### src/rtl/fxp_mac_sat.sv
// Pipelined signed fixed-point MAC with output rounding and saturation.
// Optional macro FXP_MAC_ROUND_EN selects round-half-up instead of floor.
module fxp_mac_sat #(
  parameter int WIDTH = 25,
  parameter int FRAC  = 16,
  parameter int GUARD = 4
) (
  input  logic             clk,
  input  logic             reset,
  input  logic             in_valid,
  output logic             in_ready,
  input  logic [WIDTH-1:0] a,
  input  logic [WIDTH-1:0] b,
  input  logic             first,
  input  logic             last,
  output logic             out_valid,
  input  logic             out_ready,
  output logic [WIDTH-1:0] y,
  output logic             out_ovf,
  output logic             ovf_sticky,
  input  logic             clr_sticky
);

  localparam int PW    = 2 * WIDTH;
  localparam int ACC_W = PW + GUARD;
  localparam int RW    = ACC_W + 1;

  localparam logic signed [RW-1:0] MAXV =
    {{(RW-WIDTH+1){1'b0}}, {(WIDTH-1){1'b1}}};
  localparam logic signed [RW-1:0] MINV =
    {{(RW-WIDTH+1){1'b1}}, {(WIDTH-1){1'b0}}};

  logic                    en;
  logic                    v1;
  logic                    f1;
  logic                    l1;
  logic signed [PW-1:0]    p_reg;
  logic signed [ACC_W-1:0] acc_reg;
  logic signed [ACC_W-1:0] acc_base;
  logic signed [ACC_W-1:0] acc_next;
  logic signed [RW-1:0]    rw;
  logic signed [RW-1:0]    rs;
  logic [WIDTH-1:0]        ysat;
  logic                    sat;
  logic                    fire;

  assign en       = !out_valid || out_ready;
  assign in_ready = en;
  assign fire     = en && v1 && l1;

  assign acc_base = f1 ? '0 : acc_reg;
  assign acc_next = acc_base + {{GUARD{p_reg[PW-1]}}, p_reg};

`ifdef FXP_MAC_ROUND_EN
  localparam logic [RW-1:0] HALF =
    {{(RW-1){1'b0}}, 1'b1} << (FRAC - 1);
  // one extra bit so the half-LSB add cannot wrap
  assign rw = {acc_next[ACC_W-1], acc_next} + HALF;
`else
  assign rw = {acc_next[ACC_W-1], acc_next};
`endif

  assign rs = rw >>> FRAC;

  always_comb begin
    sat  = 1'b0;
    ysat = rs[WIDTH-1:0];
    if (rs > MAXV) begin
      sat  = 1'b1;
      ysat = {1'b0, {(WIDTH-1){1'b1}}};
    end else if (rs < MINV) begin
      sat  = 1'b1;
      ysat = {1'b1, {(WIDTH-1){1'b0}}};
    end
  end

  always_ff @(posedge clk) begin
    if (reset) begin
      v1         <= 1'b0;
      f1         <= 1'b0;
      l1         <= 1'b0;
      p_reg      <= '0;
      acc_reg    <= '0;
      out_valid  <= 1'b0;
      y          <= '0;
      out_ovf    <= 1'b0;
      ovf_sticky <= 1'b0;
    end else begin
      if (clr_sticky)
        ovf_sticky <= 1'b0;
      if (fire && sat)
        ovf_sticky <= 1'b1;
      if (en) begin
        v1        <= in_valid;
        out_valid <= v1 && l1;
        if (in_valid) begin
          p_reg <= PW'($signed(a)) * PW'($signed(b));
          f1    <= first;
          l1    <= last;
        end
        if (v1) begin
          if (l1) begin
            acc_reg <= '0;
            y       <= ysat;
            out_ovf <= sat;
          end else begin
            acc_reg <= acc_next;
          end
        end
      end
    end
  end

endmodule
### config.mk
export PLATFORM = ihp-sg13g2
export DESIGN_NAME = fxp_mac_sat
export DESIGN_NICKNAME = d
export VERILOG_FILES = /design/src/rtl/fxp_mac_sat.sv
export SDC_FILE = /design/constraint.sdc
export NUM_CORES = 2
export LEC_CHECK = 0
export BUFFER_PORTS_ARGS = -buffer_cell sg13g2_buf_2
export CAP_MARGIN = 40
export CORE_UTILIZATION = 50
export CTS_CLUSTER_DIAMETER = 60
export DETAILED_ROUTE_END_ITERATION = 8
export PLACE_DENSITY_LB_ADDON = 0.12
export SYNTH_ARGS = -nofsm -noshare
export SYNTH_HDL_FRONTEND = slang
export SYNTH_SLANG_ARGS = --single-unit
### constraint.sdc
create_clock -name clk -period 5.6 [get_ports clk]
set_input_delay 1.12 -clock clk [delete_from_list [all_inputs] [get_ports clk]]
set_output_delay 1.12 -clock clk [all_outputs]
set_load 0.1 [all_outputs]
[Word-level counts from Yosys, hierarchy flattened]
Cells that the tools add are included.
Operators by class
  $add $sub $neg: 1
  $mul: 1
  order comparisons: 2
  muxes and demuxes: 8
  reduce and logical (&&, ||, !) cells: 10
Operator list (number)
  two-way mux 54 bit: 2
  adder 54 bit: 1
  multiplier 25 x 25 -> 50 bit: 1
  two-way mux 25 bit: 2
  greater-than comparator 38 x 25 -> 1 bit (second input constant): 1
  < comparator 38 x 25 -> 1 bit (second input constant): 1
  logical AND 1 bit: 4
  two-way mux 1 bit: 4
  AND reduction 2 bit: 2
  AND reduction 3 bit: 1
  nonzero test 2 bit: 1
  logical NOT 1 bit: 1
  logical OR 1 bit: 1
Word-level totals
  register bits: 135
  bits of input ports: 57
  logic and storage cells: 31

[Longest topological paths before layout]
  word-level depth: 7
  depth in mapped cells: 42
  depth with buffers taken out: 32

[Least setup slack after synthesis]
No wires, ideal clock.
  path kind: input -> register
  start: input port b[20]
  end: register p_reg[49]
  library setup time: 0.126 ns
  arrival: 5.474 ns
  data required time: 5.474 ns
  path slack: 0.001 ns
  stages on the path: 38
  path buffers: 6
  cells stage by stage: buf_2 -> buf_8 -> buf_4 -> a22oi_1 -> o21ai_1 -> xor2_1 -> xnor2_1 -> xnor2_1 -> xor2_1 -> nand3_1 -> a21o_1 -> buf_2 -> a21oi_1 -> mux2_1 -> a221oi_1 -> buf_1 -> a221oi_1 -> nor4_2 -> (+2 left out) -> buf_1 -> or2_1 -> or2_2 -> a221oi_1 -> a21oi_2 -> o21ai_1 -> a221oi_1 -> o21ai_1 -> a21oi_2 -> o21ai_1 -> a21o_1 -> o21ai_1 -> a21o_2 -> a221oi_1 -> o21ai_1 -> and3_1 -> o21ai_1 -> a21oi_2
Between the ends
  word-level cells in the longest chain between the ends: 1
Ends and longest elaborated chain
  from (decl): line 13  | input logic [WIDTH-1:0] b,
  multiplier 25 x 25 -> 50 bit: line 97  | p_reg <= PW'($signed(a)) * PW'($signed(b));
  to (signal assigned): line 97
  to (decl): line 37  | logic signed [PW-1:0] p_reg;
Every way passes these cells.
A chain may end at the register's enable or synchronous reset.

[Worst setup path after layout]
  start: input port b[2]
  end: register p_reg[49]
The elaborated chain is that of the path after synthesis.

==> metrics.txt <==
Fin Setup TNS -600.7 ps; maximum buffer depth of the clock tree 3; GR peak layer Metal2; Core Rows roughly 100; H-Tree Depth 5; register bit count reported by yosys approximately 140; clk_skew 12.27 ps; worst-path fanout max 5; Post-DP Area a little over 90000 um2; die area 186100 um2; Synth Area per Inst 10.99 um2; wire per inst between 15 and 20 um; number of distinct library cells after synthesis 44; # IOs 86; vias after detailed routing 51270; largest net degree at the start of global routing 17; DR vias/cell 5.519; minimum clock period about 5800 ps; MaxCap Viol Count 0; critical path's slowest cell a221oi_1; Max Fclk ~170 MHz; Metal3 usage in global routing 20.89%; initial cell density of the core between 50% and 60%; GR Layer Usage Metal4 less than 1%; final non-filler cell area about 97000 um2; IO Port Bufs 85; Iteration-0 DRC Markers roughly 2700; HP Class flip-flop to flip-flop; fin. max-slew vios 0; Data required, critical path 5770 ps; CP arrival 6000 ps; dpl hpwl 156100 um; RSZ-0062 raised after global routing yes; Ys Warns 1; period utilization 104.1%; cells after synthesis 7148; final WL between 150000 and 200000 um; max-fanout violation count 1; CTS tree done; Non-Filler Instances between 9000 and 10000; Post-DRT Antenna Nets 0; DRC viols 0; Slew @ Worst Pin between 300 and 400 ps; Die Ht 431.4 um; clk root buf buf_16; worst skew pair latency around 300 ps; core area roughly 160000 um2; Final setup viols 5; Metal2 Track Usage GR about 29%; Register-to-Register Path Depth 33; Synth Flop Type dfrbpq_1; Hold Crit Depth 2; clock slew seen by the registers of the worst setup and hold paths ~20 ps; DR pass1 iterations 5; first-pass GRT wire length about 290000 um; Layout area overhead 23.34%; overall global routing resource usage between 10 and 15%; die width 431.4 um; Post-Syn Area between 70000 and 80000 um2; share of cells above drive strength 1 under 10%; failing checks fanout limit, setup timing; Well-Tap Cells 0; most common cell type on the critical path o21ai_1; initial antenna violation count 1; nature of the critical path endpoint flip-flop; gr ovfl total 0; max reg flops 54; Place WS -686.6 ps; CTS Buf Count 49; status finished with violations; vias in the first global route 48840; CP max stage delay 180 ps; FILL cells about 9000; worst setup margin -231.4 ps; Slew headroom a little over four fifths; Metal4 WL slightly below 8000 um; placer congestion estimate between 0.4 and 0.5; Metal3 wire len about 80000 um; diode count 0; wl on Metal2 93030 um; register area share after synthesis under 10%; critical path class primary input to flip-flop; startpoint types primary input; Total Nets Final about 9300; Placed Cells about 9000; Final Hold Vio Count 0; Sink Count 135
==> metal layers <==
layer	vias up	part of all wire, %
Metal4	22	4.3
Metal1	27810	-
Metal3	1316	45
Metal2	22120	51
Metal5	-	0.15
==> synth_stat cells (all sizes together), types with 136 or more instances <==
cell type | n | area, um2
a21o | 154 | 1958
a21oi | 467 | 4296
xor2 | 383 | 5559
nand3 | 145 | 1315
nor2 | 548 | 3988
nor2b | 150 | 1372
nand4 | 136 | 1481
o21ai | 764 | 6931
a22oi | 254 | 2756
xnor2 | 1002 | 14540
nand2b | 169 | 1544
buf | 753 | 8626
or2 | 183 | 1666
nand2 | 1144 | 8350
and2 | 203 | 1842
inv | 181 | 988.8
==> cell families after synthesis <==
group | synth area share (%)
flops | 8.418
compound gates | 21.36
mux | 0.6698
other cells | 0.009238
buf+inv | 12.26
xor+xnor | 25.59
simple gates | 31.69
==> layout by cell type (no fill, tap or decap), types with 40 or more instances in the layout <==
master       n
a21o_1     150
a21oi_1    415
a21oi_2     52
a221oi_1    58
a22oi_1    254
and2_1     197
and3_1      40
buf_1     2131
buf_16      58
buf_2      366
buf_4       72
buf_8      128
dfrbpq_1   135
inv_1      185
nand2_1   1106
nand2b_1   167
nand3_1    145
nand4_1    136
nor2_1     534
nor2b_1    143
nor3_1      99
o21ai_1    764
or2_1      180
tiehi      135
xnor2_1   1002
xor2_1     383
==> layout make-up <==
cell class	count	area (um2)	area share [%]
tie cells	135	979.8	1.011
inverters	181	990.7	1.022
clock buffers	49	2223	2.294
multi-input cells	6077	62800	64.81
flip-flops and latches	135	6613	6.825
clock inverters	7	38.10	0.03932
repair buffers	2706	23260	24.00
==> timing repair <==
| item | in CTS | in global routing |
|---|---|---|
| gates resized for setup | 75 | 184 |
| pin swaps | 147 | 270 |
| endpoints found under the setup margin | 6 | 38 |
| hold buffers | 0 | 0 |
| setup buffers | 117 | 133 |
==> per-stage QoR <==
step / utilization, % / hold slack, ps
after global placement: 58.72 / 272.4
after global routing: 62.25 / 291.7
after floorplan: - / 295.0
after CTS: 60.98 / 281.8
final: 62.25 / 277.2
after detailed placement: 58.74 / 276.1
==> worst max-delay path, delay by kind of cell <==
kind            cells  cell delay [ps]
xor+xnor            5              700
simple gates        7              560
mux                 1              150
buf+inv            14             1400
compound gates     18             2080
==> path summary, 6_finish.rpt <==
path / slack (ps) / start / endpoint
hold / removal: 280 / y[7] / y[7]
setup / recovery: -230 / b[2] / p_reg[49]
hold reg to reg: 280 / y[7] / y[7]
setup reg to reg: 380 / p_reg[0] / y[2]
Power is not shown: default switching activity piles up to over one toggle a cycle in this logic, so the estimate is an artifact.
